<file path="src/rtl/multi_channel_debouncer.sv">
// multi_channel_debouncer: N_CH independent button debouncers.
// Each raw input is polarity-corrected and passed through a 2-flop
// synchronizer. It then drives a LOW/RISE_WAIT/HIGH/FALL_WAIT FSM that
// accepts a level change only after DELAY_CYCLES consecutive stable samples.
//
// Optional feature: define DEBOUNCE_LONG_PRESS_EN to enable per-channel hold
// counters and the long_o event. Without it, long_o is constant 0.
//
// Ports:
//   clk_i     - clock; all state changes on the rising edge
//   rst_i     - asynchronous active-high reset
//   btn_i     - raw bouncing buttons, bit n = channel n
//   level_o   - registered debounced pressed level per channel
//   press_o   - one-cycle pulse on an accepted press
//   release_o - one-cycle pulse on an accepted release
//   long_o    - one-cycle pulse LONG_CYCLES cycles after press_o (feature only)
module multi_channel_debouncer #(
    parameter int unsigned N_CH           = 4,
    parameter int unsigned DELAY_CYCLES   = 2000000,
    parameter int unsigned LONG_CYCLES    = 50000000,
    parameter int unsigned BTN_ACTIVE_LOW = 0
) (
    input  logic            clk_i,
    input  logic            rst_i,
    input  logic [N_CH-1:0] btn_i,
    output logic [N_CH-1:0] level_o,
    output logic [N_CH-1:0] press_o,
    output logic [N_CH-1:0] release_o,
    output logic [N_CH-1:0] long_o
);

    localparam int unsigned CNT_W = $clog2(DELAY_CYCLES + 1);
    localparam logic [CNT_W-1:0] CNT_LAST = CNT_W'(DELAY_CYCLES - 1);

    typedef enum logic [1:0] {
        ST_LOW       = 2'd0,
        ST_RISE_WAIT = 2'd1,
        ST_HIGH      = 2'd2,
        ST_FALL_WAIT = 2'd3
    } state_t;

    // Reject parameter sets that leave the event timing ill-defined.
    if (N_CH < 1 || N_CH > 32 || DELAY_CYCLES < 1 || LONG_CYCLES <= DELAY_CYCLES) begin : g_bad_params
        $error("multi_channel_debouncer: illegal parameter combination");
    end

    // Two-flop synchronizer, reset to the inactive (not pressed) value.
    logic [N_CH-1:0] sync1_q, sync1_d;
    logic [N_CH-1:0] sync2_q, sync2_d;

    always_comb begin
        sync1_d = (BTN_ACTIVE_LOW != 0) ? ~btn_i : btn_i;
        sync2_d = sync1_q;
    end

    always_ff @(posedge clk_i or posedge rst_i) begin
        if (rst_i) begin
            sync1_q <= '0;
            sync2_q <= '0;
        end else begin
            sync1_q <= sync1_d;
            sync2_q <= sync2_d;
        end
    end

    for (genvar ch = 0; ch < N_CH; ch++) begin : g_ch
        state_t           state_q, state_d;
        logic [CNT_W-1:0] cnt_q, cnt_d;
        logic             sample;
        logic             level_q, level_d;
        logic             press_q, press_d;
        logic             release_q, release_d;

        assign sample = sync2_q[ch];

        // State and stability counter register.
        always_ff @(posedge clk_i or posedge rst_i) begin
            if (rst_i) begin
                state_q <= ST_LOW;
                cnt_q   <= '0;
            end else begin
                state_q <= state_d;
                cnt_q   <= cnt_d;
            end
        end

        // Next-state and stability counter logic.
        always_comb begin
            state_d = state_q;
            cnt_d   = cnt_q;
            unique case (state_q)
                ST_LOW: begin
                    if (sample) begin
                        state_d = ST_RISE_WAIT;
                        cnt_d   = '0;
                    end
                end
                ST_RISE_WAIT: begin
                    if (!sample) begin
                        state_d = ST_LOW;
                    end else if (cnt_q == CNT_LAST) begin
                        state_d = ST_HIGH;
                    end else begin
                        cnt_d = cnt_q + CNT_W'(1);
                    end
                end
                ST_HIGH: begin
                    if (!sample) begin
                        state_d = ST_FALL_WAIT;
                        cnt_d   = '0;
                    end
                end
                ST_FALL_WAIT: begin
                    if (sample) begin
                        state_d = ST_HIGH;
                    end else if (cnt_q == CNT_LAST) begin
                        state_d = ST_LOW;
                    end else begin
                        cnt_d = cnt_q + CNT_W'(1);
                    end
                end
                default: begin
                    state_d = ST_LOW;
                    cnt_d   = '0;
                end
            endcase
        end

        // Outputs are decoded from the upcoming state so the registered
        // level and pulses line up with the state register.
        always_comb begin
            level_d   = (state_d == ST_HIGH) || (state_d == ST_FALL_WAIT);
            press_d   = (state_q == ST_RISE_WAIT) && (state_d == ST_HIGH);
            release_d = (state_q == ST_FALL_WAIT) && (state_d == ST_LOW);
        end

        always_ff @(posedge clk_i or posedge rst_i) begin
            if (rst_i) begin
                level_q   <= 1'b0;
                press_q   <= 1'b0;
                release_q <= 1'b0;
            end else begin
                level_q   <= level_d;
                press_q   <= press_d;
                release_q <= release_d;
            end
        end

        assign level_o[ch]   = level_q;
        assign press_o[ch]   = press_q;
        assign release_o[ch] = release_q;

`ifdef DEBOUNCE_LONG_PRESS_EN
        localparam int unsigned HOLD_W = $clog2(LONG_CYCLES + 1);
        localparam logic [HOLD_W-1:0] HOLD_LAST = HOLD_W'(LONG_CYCLES - 1);
        localparam logic [HOLD_W-1:0] HOLD_MAX  = HOLD_W'(LONG_CYCLES);

        logic [HOLD_W-1:0] hold_q, hold_d;
        logic              long_q, long_d;
        logic              held;

        assign held = (state_q == ST_HIGH) || (state_q == ST_FALL_WAIT);

        // Hold counter: restarts on an accepted press and saturates one past
        // the firing value so long_o fires only once per press.
        always_comb begin
            hold_d = hold_q;
            long_d = held && (hold_q == HOLD_LAST);
            if ((state_q == ST_RISE_WAIT) && (state_d == ST_HIGH)) begin
                hold_d = '0;
            end else if (state_d == ST_LOW) begin
                hold_d = '0;
            end else if (held && (hold_q != HOLD_MAX)) begin
                hold_d = hold_q + HOLD_W'(1);
            end
        end

        always_ff @(posedge clk_i or posedge rst_i) begin
            if (rst_i) begin
                hold_q <= '0;
                long_q <= 1'b0;
            end else begin
                hold_q <= hold_d;
                long_q <= long_d;
            end
        end

        assign long_o[ch] = long_q;
`else
        assign long_o[ch] = 1'b0;
`endif
    end

endmodule

</file>
<file path="config.mk">
export PLATFORM = asap7
export DESIGN_NAME = multi_channel_debouncer
export DESIGN_NICKNAME = d
export VERILOG_FILES = /design/src/rtl/multi_channel_debouncer.sv
export SDC_FILE = /design/constraint.sdc
export NUM_CORES = 1
export LEC_CHECK = 0
export CAP_MARGIN = 20
export CORE_MARGIN = 1
export CORE_UTILIZATION = 30
export CORNER = TC
export CTS_BUF_LIST = BUFx4_ASAP7_75t_R BUFx8_ASAP7_75t_R BUFx16f_ASAP7_75t_R
export DETAILED_ROUTE_END_ITERATION = 7
export DONT_BUFFER_PORTS = 1
export GPL_TIMING_DRIVEN = 0
export MAX_ROUTING_LAYER = M5
export SLEW_MARGIN = 20
export SYNTH_ARGS = -nofsm -noshare
export SYNTH_HDL_FRONTEND = slang
export SYNTH_SLANG_ARGS = --single-unit
</file>
<file path="constraint.sdc">
# times in ps, capacitances in fF
create_clock -name clk_i -period 730 [get_ports clk_i]
set_clock_uncertainty 15 [all_clocks]
set_input_delay 109.5 -clock clk_i [delete_from_list [all_inputs] [get_ports clk_i]]
set_output_delay 109.5 -clock clk_i [all_outputs]
set_load 10 [all_outputs]
</file>
==> results of run 1 <==
==> critical path, stage by stage (launching register included) <==
cell	delay, ps
DFFASRHQNx1_ASAP7_75t_R	87
OR4x1_ASAP7_75t_R	45
BUFx3_ASAP7_75t_R	26
OR4x1_ASAP7_75t_R	51
OA31x2_ASAP7_75t_R	30
BUFx6f_ASAP7_75t_R	24
NAND2x1_ASAP7_75t_R	34
AND3x2_ASAP7_75t_R	39
==> Yosys cell counts, types with 3 or more instances <==
library cell and count:
OR2x2_ASAP7_75t_R 10, AND3x2_ASAP7_75t_R 3, NOR2x1_ASAP7_75t_R 38, AND3x1_ASAP7_75t_R 26
OAI22x1_ASAP7_75t_R 3, OA211x2_ASAP7_75t_R 16, INVx1_ASAP7_75t_R 68, AND4x1_ASAP7_75t_R 10
XNOR2x2_ASAP7_75t_R 8, AO221x1_ASAP7_75t_R 5, BUFx3_ASAP7_75t_R 4, OR5x1_ASAP7_75t_R 10
OR4x1_ASAP7_75t_R 33, AND2x2_ASAP7_75t_R 30, AND5x1_ASAP7_75t_R 4, OR3x1_ASAP7_75t_R 35
AO32x1_ASAP7_75t_R 3, OA21x2_ASAP7_75t_R 17, NAND2x1_ASAP7_75t_R 21, DFFASRHQNx1_ASAP7_75t_R 108
AO21x1_ASAP7_75t_R 18, AO31x2_ASAP7_75t_R 3, OAI21x1_ASAP7_75t_R 18, AOI21x1_ASAP7_75t_R 17
NOR3x1_ASAP7_75t_R 7, BUFx2_ASAP7_75t_R 29, XOR2x2_ASAP7_75t_R 12, AOI221x1_ASAP7_75t_R 3
==> path summary, 6_finish.rpt <==
kind | slack (ps) | from | depth (start not counted) | end
max reg2reg | 361 | g_ch[2].cnt_q[0] | 7 | g_ch[2].cnt_q[10]
min reg2reg | 26 | sync1_q[1] | 1 | sync2_q[1]
min | 12 | rst_i | 1 | g_ch[0].cnt_q[17]
min in group clk_i | 21 | btn_i[0] | 1 | sync1_q[0]
max | 361 | g_ch[2].cnt_q[0] | 7 | g_ch[2].cnt_q[10]
max in group asynchronous | 600 | rst_i | 2 | g_ch[1].cnt_q[16]
==> timing repair <==
item                      4_1_cts  5_1_grt
hold endpoints to repair        0        4
resized for setup               0        0
hold buffers                    0        4
==> report_power, final <==
part           internal (W)  switching, W  leakage [nW]
Combinational     0.0000122     0.0000213          47.2
Clock             0.0000340     0.0000622          2.08
Sequential         0.000110    0.00000692          15.8
==> stage by stage <==
stage | cells | hold WS, ps | setup slack, ps | power (W) | util (%)
after floorplan | 683 | 31.6 | 318 | 0.000148 | -
after global placement | 807 | 31.6 | 232 | 0.000152 | 33.3
after detailed placement | 809 | 32.3 | 368 | 0.000153 | 33.6
after CTS | 825 | 1.14 | 364 | 0.000249 | 34.4
after global routing | 829 | 7.08 | 356 | 0.000257 | 34.5
final | 829 | 11.9 | 361 | 0.000246 | 34.5
==> cell type report <==
cell class	instances	area (µm²)	share of cell area [%]
Tap cell	124	3.62	3.73
Tie cell	112	4.90	5.06
Sequential cell	108	40.9	42.3
Multi-Input combinational cell	356	37.8	39.1
Buffer	37	3.25	3.36
Inverter	70	3.15	3.25
Timing Repair Buffer	6	1.05	1.08
Clock inverter	5	0.948	0.978
Clock buffer	11	1.20	1.23
==> state kept, by name, indices dropped and copies added (netlist names) <==
signal          cells
g_ch.cnt_q         84
g_ch.press_q        4
g_ch.level_q        4
sync2_q             4
g_ch.state_q        4
g_ch.release_q      4
sync1_q             4
==> cell families after synthesis <==
kind of cell    Yosys count
simple gates            229
flops                   108
compound gates          107
buf+inv                 107
xor+xnor                 20
other cells               2
==> layer usage <==
layer	up-vias	share of wire, %	wire length (µm)
M1	2110	-	-
M2	3128	44	620
M3	209	50	704
M4	28	4.2	59
M5	0	2.1	30
M6	0	0	0
M7	-	0	0
==> metrics.log, run 1 <==
INFO  metric tightestPinTransition = 82.2 ps
INFO  metric num_rows = 62
INFO  metric grt-busiest-layer = M2
INFO  metric worstSetupPathType = register to register
INFO  metric ys_warn_count = 1
INFO  metric placement.io_buffers = 0
INFO  metric drt_first_iter_violations = about 160
INFO  metric vdd.ir_drop.worst = about 0.87 mV
INFO  metric crit_path_start_kind = register
INFO  metric fin_area = slightly below 100 µm²
INFO  metric async_set_or_reset_register_ratio_after_synthesis = 100%
INFO  metric die-area = roughly 360 µm²
INFO  metric setup_violations = 0
INFO  metric avgViaCountPerCell = 6.60
INFO  metric holdCritPathClass = input pin to asynchronous set/reset pin
INFO  metric n_fill_cell = around 1300
INFO  metric share_of_the_synthesized_area_in_the_top_cell_type = approximately 48%
INFO  metric max_root_sink_buffers = 2
INFO  metric area_growth_syn_to_layout = 13.7%
INFO  metric ys_seq_area_share = between 40% and 50%
INFO  metric grt_first_pass_wirelength = roughly 2300 µm
INFO  metric synth_top_flop_cell = DFFASRHQNx1_ASAP7_75t_R
INFO  metric number_of_remaining_drc_errors = 0
INFO  metric use_m2 = around 12%
INFO  metric setup_tns = 0 ps
INFO  metric layout-drive-gt1-share = a little under a quarter
INFO  metric avgRoutedWirePerCell = 1.71 µm
INFO  metric grt_max_degree = 45
INFO  metric globalplace.congestion = just over 0.6
INFO  metric synthesis.instances = 573
INFO  metric achievable_clock_frequency = 2.71 GHz
INFO  metric synth_adder_area_share = 0%
INFO  metric status = finished clean
INFO  metric final.min_clock_period = 369 ps
INFO  metric synth-compound-area-share = between 10% and 20%
INFO  metric clock_tree_root_driver_cell = BUFx4_ASAP7_75t_R
INFO  metric final.period_utilization = 50.5%
INFO  metric m3_usage = under 10%
INFO  metric tritoncts = built
INFO  metric cts_buffers = 9
INFO  metric clk_transition_reported_paths = about 33 ps
INFO  metric netlist.top_cell.by_area = DFFASRHQNx1_ASAP7_75t_R
INFO  metric core_area = about 280 µm²
INFO  metric drv_slew = 0
INFO  metric number_of_nets_in_the_final_layout = around 710
INFO  metric hpwl = 1010 µm
INFO  metric floorplan.die.height = 18.9 µm
INFO  metric worst_skew_pair.late_latency = between 60 and 70 ps
INFO  metric synth_comb_area_leader = simple AND/OR/NAND/NOR gates
INFO  metric ant_nets = 0
INFO  metric power-per-cell-area = 2540 nW/µm²
INFO  metric synth-simple-area-share = about a quarter
INFO  metric rsz0062_at_grt = false
INFO  metric worstPathArrival = 407 ps
INFO  metric most-common-layout-cells = DFFASRHQNx1_ASAP7_75t_R (108), TIEHIx1_ASAP7_75t_R (108), INVx1_ASAP7_75t_R (67)
INFO  metric cap_viol_max_count = 0
INFO  metric insertedDiodeCount = 0
INFO  metric avg_synthesized_cell_area = 0.149 µm²
INFO  metric dpl_cell_area = 94.5 µm²
INFO  metric floorplan.initialDensity = slightly above 30%
INFO  metric timing_hold_violations_final = 0
INFO  metric yosys.area_share.xor_xnor = roughly 3.8%
INFO  metric worst_slew_margin_rel = between 70% and 80%
INFO  metric drt-total-wl = between 1000 and 1500 µm
INFO  metric cts_num_sinks = 108
INFO  metric overall_routing_resource_usage = around 6.4%
INFO  metric drt_pass1_iterations = 4
INFO  metric ios = 22
INFO  metric post_synth_main_area_contributors = DFFASRHQNx1_ASAP7_75t_R (48%), OR4x1_ASAP7_75t_R (4.0%), NOR2x1_ASAP7_75t_R (3.9%)
INFO  metric ys_ff_latch = 108
INFO  metric number_of_global_route_vias_before_repair = about 5000
INFO  metric leakage = between 60 and 70 nW
INFO  metric die_x = between 15 and 20 µm
INFO  metric biggest_fanout_along_the_worst_timing_path = 9
INFO  metric clock_tree.htree_level_count = 3
INFO  metric grt_overflow = 0
INFO  metric cp_data_required_time = just under 800 ps
INFO  metric synthesis.area = 85.2 µm²
INFO  metric synth.distinct_cells = 41
INFO  metric detailroute.via_count = around 5500
INFO  metric cts_setup_buffers = 0
INFO  metric endpoint_kind = register
INFO  metric grt_util_m4 = less than 1%
(Power assumes the default switching activity.)
==> inputs of run 2 (changes only) <==
==> constraint.sdc (replaced) <==
# times in ps, capacitances in fF
create_clock -name clk_i -period 340 [get_ports clk_i]
set_clock_uncertainty 15 [all_clocks]
set_input_delay 51 -clock clk_i [delete_from_list [all_inputs] [get_ports clk_i]]
set_output_delay 51 -clock clk_i [all_outputs]
set_load 10 [all_outputs]
==> run 2 against run 1 <==
Effect of this change:
- combinational power rose to 2.8 times the previous value
- routed wire length up 4.0%
- die area unchanged
- clock power up 99%
- worst hold slack worse by 7.2 ps
- largest power group unchanged
- highest routed layer unchanged
==> metrics.log, run 2 (same netlist as run 1, synthesis figures left out) <==
INFO  metric avgViaCountPerCell = 6.61 (about the same)
INFO  metric hpwl = 1010 µm (+0.15%)
INFO  metric number_of_remaining_drc_errors = 0 (unchanged)
INFO  metric placement.io_buffers = 0 (unchanged)
INFO  metric status = finished clean
INFO  metric drv_slew = 0 (unchanged)
INFO  metric cts_num_sinks = 108 (unchanged)
INFO  metric die-area = 356 µm² (unchanged)
INFO  metric number_of_nets_in_the_final_layout = 741 (+5.0%)
INFO  metric setup_tns = 0 ps (unchanged)
INFO  metric insertedDiodeCount = 0 (unchanged)
INFO  metric fin_area = 100 µm² (+3.3%)
INFO  metric layout.cells.non_filler = 864 (+4.2%)
INFO  metric drt_pass1_iterations = 4 (unchanged)
INFO  metric crit_path_start_kind = register
INFO  metric cp_data_required_time = 376 ps (-392 ps)
INFO  metric achievable_clock_frequency = 2.98 GHz (+9.7%)
INFO  metric floorplan.die.height = 18.9 µm (unchanged)
INFO  metric final.hold.worst_slack = 4.78 ps (-7.16 ps)
INFO  metric power-per-cell-area = 5290 nW/µm² (+110%)
INFO  metric ant_nets = 0 (unchanged)
INFO  metric multi_input_area = 38.1 µm² (+0.69%)
INFO  metric core_area = 281 µm² (unchanged)
INFO  metric reg2reg_depth = 8 (+1)
INFO  metric final.period_utilization = 98.8% (+48 points)
INFO  metric leakage = 70.0 nW (+7.3%)
INFO  metric grt-busiest-layer = M2
INFO  metric r2r_slack = 4 ps (-358 ps)
INFO  metric most-common-layout-cells = DFFASRHQNx1_ASAP7_75t_R (108), TIEHIx1_ASAP7_75t_R (108), INVx1_ASAP7_75t_R (67)
INFO  metric crit-reg2reg-capture = g_ch[2].cnt_q[5]
INFO  metric area.sequential = 40.9 µm² (unchanged)
INFO  metric num_rows = 62 (unchanged)
INFO  metric clock_tree.htree_level_count = 3 (unchanged)
INFO  metric layout-drive-gt1-share = 27.8% (+4.4 points)
INFO  metric final.min_clock_period = 336 ps (-32.5 ps)
INFO  metric holdCritPathClass = input pin to asynchronous set/reset pin
INFO  metric clk_transition_reported_paths = 31 ps (about the same)
INFO  metric cap_viol_max_count = 0 (unchanged)
INFO  metric area_growth_syn_to_layout = 17.5%
INFO  metric die_x = 18.9 µm (unchanged)
INFO  metric overall_routing_resource_usage = 6.67% (+0.27 points)
INFO  metric placed_cells = 809 (unchanged)
INFO  metric tightestPinTransition = 118 ps (+35.3 ps)
INFO  metric grt_overflow = 0 (unchanged)
INFO  metric n_fill_cell = 1357 (+1.6%)
INFO  metric ios = 22 (unchanged)
INFO  metric critical_path.reg2reg.startpoint = g_ch[2].cnt_q[0]
INFO  metric setup_violations = 0 (unchanged)
INFO  metric grt_util_m4 = 1.14% (+0.26 points)
INFO  metric drt-total-wl = 1470 µm (+4.0%)
INFO  metric worstSetupEndpoint = g_ch[2].cnt_q[5]
INFO  metric m3_usage = 10.4% (+0.50 points)
INFO  metric fin_util = 35.6% (+1.2 points)
INFO  metric vdd.ir_drop.worst = 2.02 mV (+130%)
INFO  metric clock_tree_root_driver_cell = BUFx4_ASAP7_75t_R
INFO  metric endpoint_kind = register
INFO  metric floorplan.initialDensity = 30.3% (unchanged)
INFO  metric worst_slew_margin_rel = 63.3% (-11 points)
INFO  metric biggest_fanout_along_the_worst_timing_path = 8 (-1)
INFO  metric drt_first_iter_violations = 159 (-1.9%)
INFO  metric avgRoutedWirePerCell = 1.70 µm (-0.19%)
INFO  metric dpl_cell_area = 94.6 µm² (+0.12%)
INFO  metric grt_first_pass_wirelength = 2460 µm (+4.9%)
INFO  metric globalplace.congestion = 0.577 (-4.7%)
INFO  metric rsz0062_at_grt = true
INFO  metric grt_max_degree = 46 (+2.2%)
INFO  metric crit_start = g_ch[2].cnt_q[0]
INFO  metric cts_buffers = 9 (unchanged)
INFO  metric tritoncts = built
INFO  metric reg_with_most_ffs = g_ch.cnt_q
INFO  metric detailroute.via_count = 5708 (+4.3%)
INFO  metric worstSetupPathType = register to register
INFO  metric timing_hold_violations_final = 0 (unchanged)
INFO  metric use_m2 = 12.1% (+0.47 points)
INFO  metric worstPathArrival = 372 ps (-35 ps)
INFO  metric largest_register_ffs = 84 (unchanged)
INFO  metric max_root_sink_buffers = 2 (unchanged)
INFO  metric number_of_global_route_vias_before_repair = 5192 (+5.3%)
INFO  metric worst_skew_pair.late_latency = 71 ps (about the same)
-- run 2: changes by cell type in the layout (fill, tap and decap cells not counted), moves of 3 or more --
cell / before / now
BUFx2_ASAP7_75t_R: 33 / 46
BUFx3_ASAP7_75t_R: 4 / 22
BUFx6f_ASAP7_75t_R: 1 / 4
INVx3_ASAP7_75t_R: 1 / 4
NAND2x1_ASAP7_75t_R: 21 / 17
NAND2x2_ASAP7_75t_R: 1 / 5
-- run 2: worst min-delay path by stage --
stage | end | slack, ps | cells after the start | startpoint
2_1_floorplan | sync1_q[0] | 26 | 0 | btn_i[0]
3_3_place_gp | sync1_q[3] | 26 | 0 | btn_i[3]
3_5_place_dp | sync1_q[3] | 26 | 0 | btn_i[3]
4_1_cts | g_ch[3].cnt_q[20] | 2 | 4 | rst_i
5_1_grt | g_ch[3].press_q | 2 | 4 | rst_i
6_report | g_ch[3].press_q | 5 | 4 | rst_i
-- run 2: cell type report --
cell class	instances	share of cell area [%]
Buffer	36	3.31
Clock buffer	9	0.917
Clock inverter	7	1.00
Inverter	70	3.15
Multi-Input combinational cell	356	38.1
Sequential cell	108	40.9
Tap cell	124	3.61
Tie cell	112	4.89
Timing Repair Buffer	42	4.18
-- run 2: critical path: stages (launching register included) --
cell	delay, ps
DFFASRHQNx1_ASAP7_75t_R	71
OR4x1_ASAP7_75t_R	44
BUFx6f_ASAP7_75t_R	22
OR4x1_ASAP7_75t_R	47
OA31x2_ASAP7_75t_R	30
BUFx6f_ASAP7_75t_R	24
BUFx12f_ASAP7_75t_R	23
NAND2x2_ASAP7_75t_R	11
AND3x2_ASAP7_75t_R	28
-- run 2: routing by layer --
layer	wire length, µm	vias up
M7	0	-
M6	0	0
M5	21	0
M4	81	23
M3	749	216
M2	621	3288
M1	-	2181
-- run 2: report_power, final --
group	internal [W]	switching, W	total (W)
combinational	0.0000383	0.0000554	0.0000938
clock	0.0000585	0.000132	0.000191
sequential	0.000235	0.00000955	0.000245
total	0.000332	0.000197	0.000530
-- run 2: timing repair --
action,CTS,global route
pin swaps,2,7
cloned,0,1
endpoints found under the hold margin,63,0
setup endpoints to repair,42,21
setup buffers,9,11
hold buffers,19,0
resized for setup,2,8
-- run 2: metrics by stage --
step / power [W] / setup slack [ps]
after global routing: 0.000552 / -1.36
after detailed placement: 0.000330 / -26.9
after global placement: 0.000326 / -25.0
after floorplan: 0.000318 / 4.04
final: 0.000530 / 3.91
after CTS: 0.000530 / 0.901
